==> src/rtl/sync_align.sv <==
// Per-channel sync delay line with blanking during delay changes, polarity
// control, rising-edge detection and an H-per-V line counter.
module sync_align #(
    parameter int CH    = 2,
    parameter int DEPTH = 32,
    parameter int DW    = $clog2(DEPTH),
    parameter int LW    = 12
) (
    input  logic             CLK,
    input  logic             RST,
    input  logic [CH-1:0]    SYNC_IN,
    input  logic [CH*DW-1:0] DELAY,
    input  logic [CH-1:0]    POL_INV,
    output logic [CH-1:0]    SYNC_OUT,
    output logic [CH-1:0]    VALID,
    output logic [CH-1:0]    RISE_OUT,
    output logic [LW-1:0]    LINE_CNT,
    output logic [LW-1:0]    LINE_CNT_LAST
);

    typedef enum logic {FILL, RUN} state_t;

    localparam logic [DW:0]   CNT_ONE = 1;
    localparam logic [LW-1:0] LC_ONE  = 1;

    function automatic logic [LW-1:0] sat_inc(input logic [LW-1:0] v);
        return (v == '1) ? v : v + LC_ONE;
    endfunction

    for (genvar i = 0; i < CH; i++) begin : g_ch
        logic [DEPTH-1:0] sr_p0;
        logic [DW-1:0]    dly_q;
        logic [DW-1:0]    dly_live;
        state_t           state_q, state_d;
        logic [DW:0]      cnt_q, cnt_d;
        logic             chg;
        logic             sample;
        logic             sample_p1;
        logic             run;
        logic             run_p1;

        assign dly_live = DELAY[i*DW +: DW];
        assign chg      = (dly_live != dly_q);
        assign sample   = sr_p0[dly_q];
        assign run      = (state_q == RUN);

        always_ff @(posedge CLK or posedge RST) begin
            if (RST) begin
                sr_p0     <= '0;
                dly_q     <= '0;
                state_q   <= FILL;
                cnt_q     <= '0;
                sample_p1 <= 1'b0;
                run_p1    <= 1'b0;
            end else begin
                sr_p0     <= {sr_p0[DEPTH-2:0], SYNC_IN[i]};
                dly_q     <= dly_live;
                state_q   <= state_d;
                cnt_q     <= cnt_d;
                sample_p1 <= sample;
                run_p1    <= run;
            end
        end

        // A zero count in FILL only exists right after reset; it stands for
        // a count of DELAY+1 taken from the live field in that first cycle.
        always_comb begin
            state_d = state_q;
            cnt_d   = cnt_q;
            if (state_q == FILL && cnt_q == '0) begin
                if (dly_live == '0) begin
                    state_d = RUN;
                    cnt_d   = CNT_ONE;
                end else begin
                    cnt_d = {1'b0, dly_live};
                end
            end else if (chg) begin
                state_d = FILL;
                cnt_d   = {1'b0, dly_live} + CNT_ONE;
            end else if (state_q == FILL) begin
                if (cnt_q == CNT_ONE) begin
                    state_d = RUN;
                end else begin
                    cnt_d = cnt_q - CNT_ONE;
                end
            end
        end

        assign VALID[i]    = run;
        assign SYNC_OUT[i] = (run & sample) ^ POL_INV[i];
        assign RISE_OUT[i] = run & run_p1 & sample & ~sample_p1;
    end

    // Line counter: H edges counted between V edges, frozen while either is blanked
    always_ff @(posedge CLK or posedge RST) begin
        if (RST) begin
            LINE_CNT      <= '0;
            LINE_CNT_LAST <= '0;
        end else if (VALID[0] && VALID[1]) begin
            if (RISE_OUT[1]) begin
                LINE_CNT_LAST <= LINE_CNT;
                LINE_CNT      <= RISE_OUT[0] ? LC_ONE : '0;
            end else if (RISE_OUT[0]) begin
                LINE_CNT <= sat_inc(LINE_CNT);
            end
        end
    end

endmodule

==> config.mk <==
export PLATFORM = asap7
export DESIGN_NAME = sync_align
export DESIGN_NICKNAME = d
export VERILOG_FILES = /design/src/rtl/sync_align.sv
export SDC_FILE = /design/constraint.sdc
export NUM_CORES = 1
export LEC_CHECK = 0
export ABC_CLOCK_PERIOD_IN_PS = 289
export BUFFER_PORTS_ARGS = -buffer_cell BUFx3_ASAP7_75t_R
export CORE_UTILIZATION = 50
export CORNER = BC
export DETAILED_ROUTE_END_ITERATION = 10
export GPL_ROUTABILITY_DRIVEN = 0
export PLACE_DENSITY = 0.7
export REMOVE_ABC_BUFFERS = 1
export SYNTH_ARGS = -nofsm -noshare
export SYNTH_HDL_FRONTEND = slang
export SYNTH_SLANG_ARGS = --single-unit
==> constraint.sdc <==
# times in ps, capacitances in fF
create_clock -name CLK -period 289 [get_ports CLK]
set_input_delay 28.9 -clock CLK [delete_from_list [all_inputs] [get_ports CLK]]
set_output_delay 28.9 -clock CLK [all_outputs]
set_load 1 [all_outputs]
* Word-level counts from Yosys, hierarchy flattened
Index checks and enable logic that the tools add are counted.
** Cells by class
- Add/subtract/negate cells :: 5
- Magnitude comparators :: 2
- Eq/ne operators :: 12
- Multiplexer cells :: 28
- Bitwise logic cells :: 14
- Reductions and logical operators :: 12
** Operators by type and width (number)
- 6-bit 2-to-1 mux :: 8
- 12-bit 2-to-1 mux :: 3
- 1-bit 2-to-1 mux :: 13
- 12-bit by 1-bit adder with 12-bit output (second input constant) :: 1
- 5-bit by 1-bit adder with 6-bit output (second input constant) :: 2
- 12-bit equality test (second input constant) :: 1
- 6-bit by 1-bit equality test with 1-bit output (second input constant) :: 2
- 6-bit logical NOT :: 2
- 5-bit by 6-bit < comparator with 1-bit output (second input constant) :: 2
- 6-bit by 1-bit subtractor with 6-bit output (second input constant) :: 2
- 1-bit binary-select mux with 5-bit select :: 2
- 5-bit logical NOT :: 2
- 5-bit 2-to-1 mux :: 2
- 5-bit inequality test :: 2
- 1-bit AND :: 8
- 3-bit by 1-bit inequality test with 1-bit output (second input constant) :: 2
- 3-bit inequality test (second input constant) :: 2
- 2-bit AND reduction :: 3
- 2-bit by 1-bit inequality test with 1-bit output (second input constant) :: 2
- 1-bit inverter :: 4
- 1-bit logical AND :: 3
- 3-bit AND reduction :: 1
- 2-bit inequality test (second input constant) :: 1
- 2-bit nonzero test :: 1
- 1-bit XOR :: 2
** Word-level totals
- Register bits after elaboration :: 116
- Output and inout bits :: 30
- Word-level logic and storage cells :: 87

* Depth between registers and ports, before layout
Gate-level depths: netlist of the first run.
- Depth in word-level cells :: 6
- Gate-level depth with buffers :: 10

* Worst setup path after synthesis of the first run
No wires, ideal clock.
- Kind :: register -> register
- Start :: register g_ch[1].dly_q[1]
- End :: register LINE_CNT_LAST[7]
- Setup time :: 14.7 ps
- Data arrival time :: 231.9 ps
- Required time :: 274.3 ps
- Slack :: 42.5 ps
- Stages on the path, launching flop included :: 11
- Path buffers :: 3
- Period minus slack after synthesis :: 246.5 ps
- Path through :: DFFASRHQNx1 > BUFx6f > BUFx12f > NAND2x1 > OA211x2 > OR3x1 > AO33x2 > OA211x2 > BUFx3 > NAND2x1 > OA21x2
** Between the ends
- Cells in the longest elaborated chain, start to end :: 5
** RTL lines
- start, declared :: RTL line 32 : logic [DW-1:0] dly_q;
- start signal, assigned :: RTL line 57 : dly_q <= dly_live;
- 1-bit binary-select mux with 5-bit select :: RTL line 44 : assign sample = sr_p0[dly_q];
- 1-bit 2-to-1 mux (implied by the code) :: RTL line 44
- 1-bit AND (2 in series) :: RTL line 91 : assign RISE_OUT[i] = run & run_p1 & sample & ~sample_p1;
- 2-bit AND reduction (no line)
- end signal, assigned :: RTL line 98 : LINE_CNT_LAST <= '0;
- end signal, assigned :: RTL line 101 : LINE_CNT_LAST <= LINE_CNT;
- end, declared :: RTL line 18 : output logic [LW-1:0] LINE_CNT_LAST
No other way between the ends. The select of a mux whose other input is x is not followed.
A chain may end at the register's enable or synchronous reset.

* Worst setup path in the final report of the first run
- Start :: register g_ch[1].dly_q[1]
- End :: output port SYNC_OUT[1]
** Between the ends
- Cells in the longest elaborated chain, start to end :: 4
** RTL lines
- 1-bit binary-select mux with 5-bit select :: RTL line 44
- 1-bit 2-to-1 mux (implied by the code) :: RTL line 44
- 1-bit AND :: RTL line 90 : assign SYNC_OUT[i] = (run & sample) ^ POL_INV[i];
- 1-bit XOR :: RTL line 90
- end, declared :: RTL line 14 : output logic [CH-1:0] SYNC_OUT,
No other way between the ends. The select of a mux whose other input is x is not followed.

==> reports/results.ini, run 1 <==
[status]
failed_checks = setup timing
status = complete, but fails checks

[sta]
worst_pin_slew_ps = 126.5
drv_slew = 0
slew_headroom = 0.6047
period_minus_slack_ps = 317.4
setup-violations-final = 4
rsz0062_at_grt = true
max_freq_mhz = 3151
skew_ps = 5.576
holdWs_ps = 2.247
hold_viol_final = 0
fin_crit_sh = 1.098
finalWorstSetupSlack_ps = -28.37

[die]
dieArea_um2 = 223.2
die_h_um = 14.94
rows = 47
pin_count = 46
die_w_um = 14.94
start_util = 0.5113
core_area_um2 = 163.8

[worst_setup_path]
worstPathCellList = BUFx10, NAND2x1, OA211x2, OR3x1, AO33x2, NOR2x2, NOR2x1, XOR2x2, BUFx3
slowest_delay_ps = 55
r2r_end = LINE_CNT[0]
crit_family = compound AO/OA/AOI/OAI gates
cp_data_arrival_time_ps = 288
cp.required_ps = 260
start_kind = flip-flop
worstSetupStartpoint = g_ch[1].dly_q[1]
cp.depth = 9
crit_buf_inv = 2
reg2regPathDepth = 11
slowest_stage = DFFASRHQNx1
critPathCaptureType = primary output
r2r_start = g_ch[1].dly_q[1]
critPathMaxFanout = 8
r2r_slack_ps = 1
critPathKind = flip-flop to primary output

[clocking]
insertion_delay_ps = 62
clk_pin_slew_ps = 11
cts_made_buffers = 17
cts.sinks = 116
cts_root_buf = BUFx4
cts_max_level = 4
cts_tree = built
cts_buffer_depth = 2

[global_route]
grt_pass1_vias = 5428
grt_pass1_wl_um = 2544
use_m4 = 0.02439
m3_usage = 0.1724
grtUsagem2 = 0.2046
grt_max_degree = 35
busiest_layer = M2
overflow = 0
track_usage = 0.08649

[cells_and_area]
drive_gt1_frac = 0.3274
stdcell_area_um2 = 103.1
seqCellArea_um2 = 43.97
fin_cells = 882
finalNetCount = 791
n_fill_cell = 819
area.growth.synth_to_final_pct = 23.18
multi_input_area_um2 = 31.70
diodes = 0

[power]
p_seq_frac = 0.370
p_leak_nw = 51.59
peakVddDrop_mv = 4.668
power_frac_clock = 0.493
p_int_mw = 0.9512
p_comb_frac = 0.137
power_density_nw_per_um2 = 13020
switchingPower_mw = 0.3914
swShare = 0.2915

[logic_synthesis]
ys_ff_latch = 116
syn-cell-area_um2 = 83.73
syn-mean-instance-area_um2 = 0.1493
syn_inst = 561
synth_cell_types = 35
ys_seq_area_frac = 0.5252
yosys_warnings = 1

[route]
routed_wirelength_um = 1530
first_iter_violations = 218
wl_per_cell_um = 1.735
drc = 0
avgViaCountPerCell = 6.498
num_vias = 5731
wl_m2_um = 582
postRouteAntennaNets = 0
m4_wirelength_um = 158
drt-pass1-iter-count = 6
wl_m3_um = 758

[placement]
dp.cells = 797
io_buffers = 45
place_area_um2 = 93.75
dp_slack_ps = 14.85
dp_hpwl_um = 1038

[worst_hold_path]
hp-class = input port to asynchronous set/reset pin

[run]
drv_cap = 0

==> cells by family after synthesis <==
logic type / count (synthesis) / share of synthesized area
XOR/XNOR: 26 / 0.04980
buffers and inverters: 152 / 0.09855
AO/OA/AOI/OAI: 112 / 0.1595
other: 1 / 0.0005224
AND/OR/NAND/NOR: 154 / 0.1665
flip-flops: 116 / 0.5252
==> worst max-delay path by stage <==
stage	to	slack, ps
after detailed placement	LINE_CNT[0]	15
after CTS	SYNC_OUT[1]	-27
after global routing	RISE_OUT[1]	-34
after global placement	LINE_CNT[0]	19
after floorplan	LINE_CNT[11]	-25
final	SYNC_OUT[1]	-28
==> state kept, by name, indices dropped and copies added (netlist names) <==
register,flops
g_ch.sr_p0,64
g_ch.run_p1,2
g_ch.dly_q,10
g_ch.run,2
LINE_CNT_LAST,12
g_ch.cnt_q,12
LINE_CNT,12
g_ch.sample_p1,2
==> tightest hold or removal path: stages <==
cell,delay (ps)
BUFx2,10
BUFx3,12
INVx2,35
==> cells in the mapped netlist <==
cell / count / area share
AND2x2: 8 / 0.0084
AND3x1: 16 / 0.017
AND4x1: 6 / 0.0073
AND5x1: 4 / 0.0056
AO21x1: 13 / 0.014
AO21x2: 1 / 0.0012
AO221x1: 6 / 0.010
AO31x2: 1 / 0.0028
AO32x1: 6 / 0.0084
AO33x2: 2 / 0.0035
AOI211x1: 8 / 0.017
AOI21x1: 3 / 0.0042
BUFx12f: 1 / 0.0031
BUFx2: 15 / 0.013
BUFx3: 4 / 0.0042
BUFx6f: 7 / 0.012
DFFASRHQNx1: 116 / 0.53
INVx1: 122 / 0.064
INVx2: 2 / 0.0014
INVx3: 1 / 0.00087
NAND2x1: 55 / 0.057
NOR2x1: 18 / 0.019
OA211x2: 32 / 0.045
OA21x2: 27 / 0.033
OA31x2: 2 / 0.0052
OA33x2: 2 / 0.0035
OAI21x1: 9 / 0.013
OR2x2: 11 / 0.011
OR3x1: 24 / 0.025
OR4x1: 6 / 0.0073
OR4x2: 1 / 0.0014
OR5x1: 5 / 0.0070
TIEHIx1: 1 / 0.00052
XNOR2x2: 18 / 0.034
XOR2x2: 8 / 0.015
==> metal layers <==
metal	up-vias	part of all wire
M2	3221	0.38
M7	-	0
M1	2140	-
M4	33	0.10
M6	0	0
M5	0	0.020
M3	337	0.50
==> stage by stage <==
step	util	setup TNS, ps	power (mW)
after detailed placement	0.5724	0	0.6656
after CTS	0.6290	-73.02	1.347
after global placement	0.5724	0	0.6634
final	0.6298	-71.62	1.343
after global routing	0.6298	-104.3	1.381
after floorplan	-	-461.4	0.6389
==> final cells by class <==
cell class                      instances  share of cell area
Multi-Input combinational cell        293              0.3073
Sequential cell                       116              0.4263
Clock buffer                           21             0.03746
Inverter                              125             0.05386
Tap cell                               94             0.02658
Timing Repair Buffer                  106             0.09005
Tie cell                              116             0.04919
Clock inverter                         11            0.009189
==> cell usage in the layout, fill, tap and decap left out, drive strengths merged <==
master,synthesis,routed
OAI21,9,9
AO221,6,6
OR2,11,11
NAND2,55,55
OA33,2,2
NOR2,18,18
OR3,24,24
BUF,27,127
INV,125,136
AND2,8,8
AO21,14,14
XOR2,8,8
OR4,7,7
AO31,1,1
OA21,27,27
DFFASRHQN,116,116
OA211,32,33
AND5,4,4
TIEHI,1,116
OR5,5,5
AND4,6,6
AOI21,3,3
AOI211,8,8
AND3,16,16
AO33,2,2
AO32,6,6
OA31,2,2
XNOR2,18,18
==> repair_timing <==
item                                    4_1_cts  5_1_grt
pin swaps                                    15        5
gates resized for setup                      11        0
gates cloned                                  5        1
endpoints found under the setup margin        4       17
setup buffers                                 8        1
endpoints found under the hold margin        49        0
hold buffers                                 39        0
==> power groups by stage <==
stage          logic, mW  clock network, mW  registers (mW)
2_1_floorplan      0.129                  0           0.510
3_3_place_gp       0.159                  0           0.504
3_5_place_dp       0.161                  0           0.505
4_1_cts            0.183              0.668           0.496
5_1_grt            0.193              0.689           0.498
6_report           0.184              0.662           0.496
Power figures use the tool's default switching activity.
==> run 2, diff against run 1 <==
--- a/config.mk
+++ b/config.mk
@@ -9,6 +9,7 @@
 export BUFFER_PORTS_ARGS = -buffer_cell BUFx3_ASAP7_75t_R
 export CORE_UTILIZATION = 50
 export CORNER = BC
+export CTS_BUF_LIST = BUFx2_ASAP7_75t_R
 export DETAILED_ROUTE_END_ITERATION = 10
 export GPL_ROUTABILITY_DRIVEN = 0
 export PLACE_DENSITY = 0.7
==> run 2 against run 1 <==
The flow still finishes with violations (setup timing). Sequential share of layout area is 0.97 points higher. Highest routed layer unchanged. Largest cell class unchanged. Cell count rose by 0.11%. Non-clock buffer count increased by 1. Largest power group is now registers. Critical path type unchanged. Utilization shrank 1.4 points.
==> reports/results.ini, run 2 (same netlist as run 1, synthesis figures left out) <==
[status]
status = complete, but fails checks
failed_checks = setup timing

[power]
p_total_mw = 1.038
p_leak_nw = 48.93
peakVddDrop_mv = 2.849
power_density_nw_per_um2 = 10300

[route]
m4_wirelength_um = 155
wl_m3_um = 761
wl_per_cell_um = 1.734
avgViaCountPerCell = 6.519
drt-pass1-iter-count = 3
postRouteAntennaNets = 0
drc = 0
routed_wirelength_um = 1531
first_iter_violations = 168
wl_m2_um = 578
num_vias = 5756

[cells_and_area]
largest_register_ffs = 64
finalNetCount = 792
final_common_cell = INVx1
n_fill_cell = 843
drive_gt1_frac = 0.3283
diodes = 0
final_core_util = 0.6158
final_cell_mix = INVx1 (121), DFFASRHQNx1 (116), TIEHIx1 (116), BUFx2 (59), BUFx3 (57)
area.growth.synth_to_final_pct = 20.44
top_register = g_ch.sr_p0
fin_cells = 883

[sta]
worst_pin_slew_ps = 122.0
max_freq_mhz = 3153
hold_viol_final = 0
slew_headroom = 0.6188
fin_crit_sh = 1.098
rsz0062_at_grt = true
finalWorstSetupSlack_ps = -28.19
skew_ps = 5.662
drv_slew = 0
setup-violations-final = 4
period_minus_slack_ps = 317.2

[clocking]
insertion_delay_ps = 59
cts_max_level = 4
cts_buffer_depth = 2
cts.sinks = 116
clk_pin_slew_ps = 24
cts_made_buffers = 17
cts_root_buf = BUFx2
cts_tree = built

[placement]
dp.cells = 797
dp_slack_ps = 14.85
dp_hpwl_um = 1038
io_buffers = 45

[global_route]
grt_pass1_vias = 5442
grt_max_degree = 35
overflow = 0
grt_pass1_wl_um = 2532
track_usage = 0.08636

[worst_setup_path]
start_kind = flip-flop
r2r_start = g_ch[1].dly_q[1]
critPathKind = flip-flop to primary output
cp_data_arrival_time_ps = 288
r2r_slack_ps = 1
r2r_end = LINE_CNT[0]
reg2regPathDepth = 11
critPathCaptureType = primary output
critPathMaxFanout = 8
cp.required_ps = 260

[run]
drv_cap = 0

[die]
die_h_um = 14.94
core_area_um2 = 163.8
die_w_um = 14.94
start_util = 0.5113
dieArea_um2 = 223.2
pin_count = 46
rows = 47

[worst_hold_path]
hp-class = input port to asynchronous set/reset pin

run 2: layout make-up:
cell class	count	area (µm²)	area share
Clock buffer	19	1.385	0.01373
Sequential cell	116	43.97	0.4360
Clock inverter	13	1.064	0.01055
Tap cell	94	2.741	0.02718
Inverter	125	5.555	0.05508
Tie cell	116	5.074	0.05031
Multi-Input combinational cell	293	31.70	0.3143
Timing Repair Buffer	107	9.360	0.09281
run 2: worst max-delay path by stage:
stage	cells past startpoint	end	from
after floorplan	8	LINE_CNT[11]	g_ch[0].dly_q[1]
after global placement	8	LINE_CNT[0]	g_ch[1].dly_q[1]
after detailed placement	7	LINE_CNT[0]	g_ch[1].dly_q[2]
after CTS	9	SYNC_OUT[1]	g_ch[1].dly_q[1]
after global routing	9	RISE_OUT[1]	g_ch[1].dly_q[1]
final	9	SYNC_OUT[1]	g_ch[1].dly_q[1]
run 2: critical path, cell delays in order, from the launching register on:
cell and delay, ps:
DFFASRHQNx1 58, BUFx10 25, NAND2x1 6, OA211x2 25
OR3x1 21, AO33x2 33, NOR2x2 10, NOR2x1 10
XOR2x2 27, BUFx3 12
run 2: repair_timing:
item,in CTS,in global routing
setup buffers,8,1
endpoints found under the setup margin,4,18
hold endpoints to repair,50,1
pin swaps,15,5
resized for setup,10,1
cloned,5,1
hold buffers,39,1
run 2: metrics by stage:
stage / setup TNS (ps) / hold slack, ps / cell area (µm²)
after floorplan: -461.4 / 18.93 / 86.04
after global placement: 0 / 29.19 / 93.75
after detailed placement: 0 / 29.22 / 93.75
after CTS: -76.90 / 3.054 / 100.6
after global routing: -122.1 / 1.186 / 100.9
final: -73.92 / 3.025 / 100.9
run 2: layer usage:
layer / vias to the layer above / GRT usage / part of all wire
M1: 2142 / - / -
M2: 3209 / 0.2029 / 0.38
M3: 370 / 0.1723 / 0.50
M4: 35 / 0.02159 / 0.10
M5: 0 / 0.02703 / 0.023
M6: 0 / 0 / 0
M7: - / 0 / 0
run 2: power breakdown:
group          internal (mW)  switching [mW]  leakage, nW  total (mW)
Sequential             0.466          0.0260         13.2       0.492
Clock                  0.114           0.248         1.59       0.362
Combinational         0.0923          0.0920         34.1       0.184
Total                  0.672           0.366         48.9        1.04
==> run 3, diff against run 2 <==
--- a/config.mk
+++ b/config.mk
@@ -5,14 +5,15 @@
 export SDC_FILE = /design/constraint.sdc
 export NUM_CORES = 1
 export LEC_CHECK = 0
-export ABC_CLOCK_PERIOD_IN_PS = 289
+export ABC_AREA = 1
+export ABC_CLOCK_PERIOD_IN_PS = 260
 export BUFFER_PORTS_ARGS = -buffer_cell BUFx3_ASAP7_75t_R
 export CORE_UTILIZATION = 50
 export CORNER = BC
 export CTS_BUF_LIST = BUFx2_ASAP7_75t_R
 export DETAILED_ROUTE_END_ITERATION = 10
 export GPL_ROUTABILITY_DRIVEN = 0
-export PLACE_DENSITY = 0.7
+export PLACE_DENSITY = 0.72
 export REMOVE_ABC_BUFFERS = 1
 export SYNTH_ARGS = -nofsm -noshare
 export SYNTH_HDL_FRONTEND = slang
==> constraint.sdc (replaced) <==
# times in ps, capacitances in fF
create_clock -name CLK -period 260 [get_ports CLK]
set_input_delay 26 -clock CLK [delete_from_list [all_inputs] [get_ports CLK]]
set_output_delay 26 -clock CLK [all_outputs]
set_load 1 [all_outputs]
==> run 3 against run 2 <==
The flow still finishes with violations (setup timing). Non-clock buffer count rose by 44. Synthesized cell count rose by 22%. Wire length rose by 13%. Critical path depth rose by 3. Highest routed layer unchanged. Utilization rose by 1.4 points. Clock power rose by 9.1%. Setup slack got worse by 15 ps. Cell count rose by 20%.
==> reports/results.ini, run 3 <==
[status]
status = complete, but fails checks
failed_checks = setup timing

[cells_and_area]
top_register = g_ch.sr_p0
diodes = 0
stdcell_area_um2 = 120.8
finalNetCount = 963
area.growth.synth_to_final_pct = 23.74
final_common_cell = INVx1
drive_gt1_frac = 0.3177
final_cell_mix = INVx1 (140), DFFASRHQNx1 (116), TIEHIx1 (116), BUFx3 (84), BUFx2 (62)
largest_register_ffs = 64

[sta]
fin_crit_sh = 1.167
max_freq_mhz = 3295
finalWorstSetupSlack_ps = -43.45
worst_pin_slew_ps = 129.5
rsz0062_at_grt = true
setup-violations-final = 28
hold_viol_final = 0
drv_slew = 0
holdWs_ps = 4.816
slew_headroom = 0.5953
tns_ps = -523.9
skew_ps = 5.913
period_minus_slack_ps = 303.5

[worst_hold_path]
min_path_cells = 4
hp-class = input port to flip-flop
hp-start = DELAY[3]
holdPathEnd = g_ch[0].dly_q[3]

[logic_synthesis]
syn_inst = 686
ys_ff_latch = 116
synth_common_cells = INVx1 (143), DFFASRHQNx1 (116), NAND2x1 (65)
yosysMostFrequentCell = INVx1
syn-mean-instance-area_um2 = 0.1423
ys_seq_area_frac = 0.4506
async_flop_share = 1.000
syn-cell-area_um2 = 97.58
synth_top_area_frac = 0.4506
synth_cell_types = 35
synth.largest_area_cell = DFFASRHQNx1
yosys_warnings = 1
synthTopCellsByArea = DFFASRHQNx1 (45%), AOI21x1 (6.7%), INVx1 (6.4%)
synth_flop_cell = DFFASRHQNx1

[placement]
dp_slack_ps = 4.158
io_buffers = 45
dp_hpwl_um = 1218
place_area_um2 = 109.9

[worst_setup_path]
critPathMaxFanout = 8
critPathCaptureType = primary output
reg2regPathDepth = 16
cp_data_arrival_time_ps = 277
critPathKind = flip-flop to primary output
r2r_slack_ps = -22
r2r_start = g_ch[1].dly_q[0]
cp.required_ps = 234
r2r_end = LINE_CNT[10]
start_kind = flip-flop

[clocking]
cts_root_buf = BUFx2
cts_max_level = 4
cts_buffer_depth = 2
clk_pin_slew_ps = 25
cts_made_buffers = 17
cts.sinks = 116
cts_tree = built
insertion_delay_ps = 60

[global_route]
grt_pass1_vias = 6411
grt_max_degree = 37
track_usage = 0.08470
grt_pass1_wl_um = 2908
overflow = 0

[die]
core_area_um2 = 191.8
die_h_um = 15.97
start_util = 0.5087
pin_count = 46
die_w_um = 15.97
rows = 51
dieArea_um2 = 255.0

[route]
wl_per_cell_um = 1.629
num_vias = 6522
drc = 0
avgViaCountPerCell = 6.141
routed_wirelength_um = 1730
drt-pass1-iter-count = 3
postRouteAntennaNets = 0
first_iter_violations = 141

[power]
peakVddDrop_mv = 2.943
power_density_nw_per_um2 = 10010
p_leak_nw = 64.19

[run]
drv_cap = 0

## run 3: cell count changes after synthesis, sizes merged, moves of 16 or more
cell,delta
AO21,+18
AOI21,+53
INV,+25
NAND2,+31
NAND3,+16
NOR2,+43
OA21,-21
OA211,-30
OAI21,+40
OR3,-24
## run 3: repair_timing
| item | 4_1_cts | 5_1_grt |
|---|---|---|
| hold endpoints to repair | 55 | 4 |
| setup endpoints to repair | 7 | 28 |
| cloned | 4 | 5 |
| hold buffers | 40 | 4 |
| gates resized for setup | 21 | 35 |
| setup buffers | 13 | 11 |
| pin swaps | 17 | 37 |
## run 3: logic make-up after synthesis
| family | synth area share |
|---|---|
| other | 0.0004482 |
| AO/OA/AOI/OAI | 0.1830 |
| buffers and inverters | 0.1007 |
| XOR/XNOR | 0.04273 |
| flip-flops | 0.4506 |
| AND/OR/NAND/NOR | 0.2225 |
## run 3: how the worst max path moves through the flow
stage / start / to / slack [ps] / depth (start not counted)
after global placement: g_ch[1].dly_q[0] / LINE_CNT[9] / 7 / 12
final: g_ch[1].dly_q[0] / SYNC_OUT[1] / -43 / 12
after CTS: g_ch[1].dly_q[0] / SYNC_OUT[1] / -43 / 12
after floorplan: g_ch[1].dly_q[0] / LINE_CNT[0] / -176 / 11
after detailed placement: g_ch[1].dly_q[0] / LINE_CNT[6] / 4 / 12
after global routing: g_ch[1].dly_q[0] / SYNC_OUT[1] / -56 / 12
## run 3: cell type report
type	instances	area, µm²
clock buffer	18	1.312
clock inverter	14	1.079
fill	955	71.09
inverter	150	6.794
multi-input combinational	394	44.91
sequential	116	43.97
tap	102	2.974
tie	116	5.074
timing repair buffer	151	14.55
timing repair inverter	1	0.08748
## run 3: critical path, cell delays in order (launching register included)
cell and delay (ps):
DFFASRHQNx1 46, BUFx3 21, BUFx12f 16, INVx5 8
BUFx6f 16, NOR2x2 8, OAI21x1 11, AOI21x1 11
OAI21x1 14, AOI21x1 9, OAI21x1 16, XNOR2x2 27
BUFx3 12
## run 3: where the power goes
part	internal (mW)	switching [mW]
Combinational	0.110	0.157
Sequential	0.519	0.0270
Clock	0.120	0.275
Total	0.750	0.459
## run 3: metrics by stage
stage / total power [mW] / utilization / std cells
3_5_place_dp: 0.7893 / 0.5731 / 956
2_1_floorplan: 0.7540 / - / 776
6_report: 1.209 / 0.6294 / 1062
4_1_cts: 1.202 / 0.6138 / 1044
3_3_place_gp: 0.7865 / 0.5731 / 956
5_1_grt: 1.251 / 0.6294 / 1062
## run 3: layer usage
metal  part of all wire  wire, µm  GRT usage
M2                 0.37       634     0.1831
M3                 0.54       939     0.1821
M4                0.065       112    0.02102
M5                0.025        43    0.02590
M6                    0         0          0
M7                    0         0          0
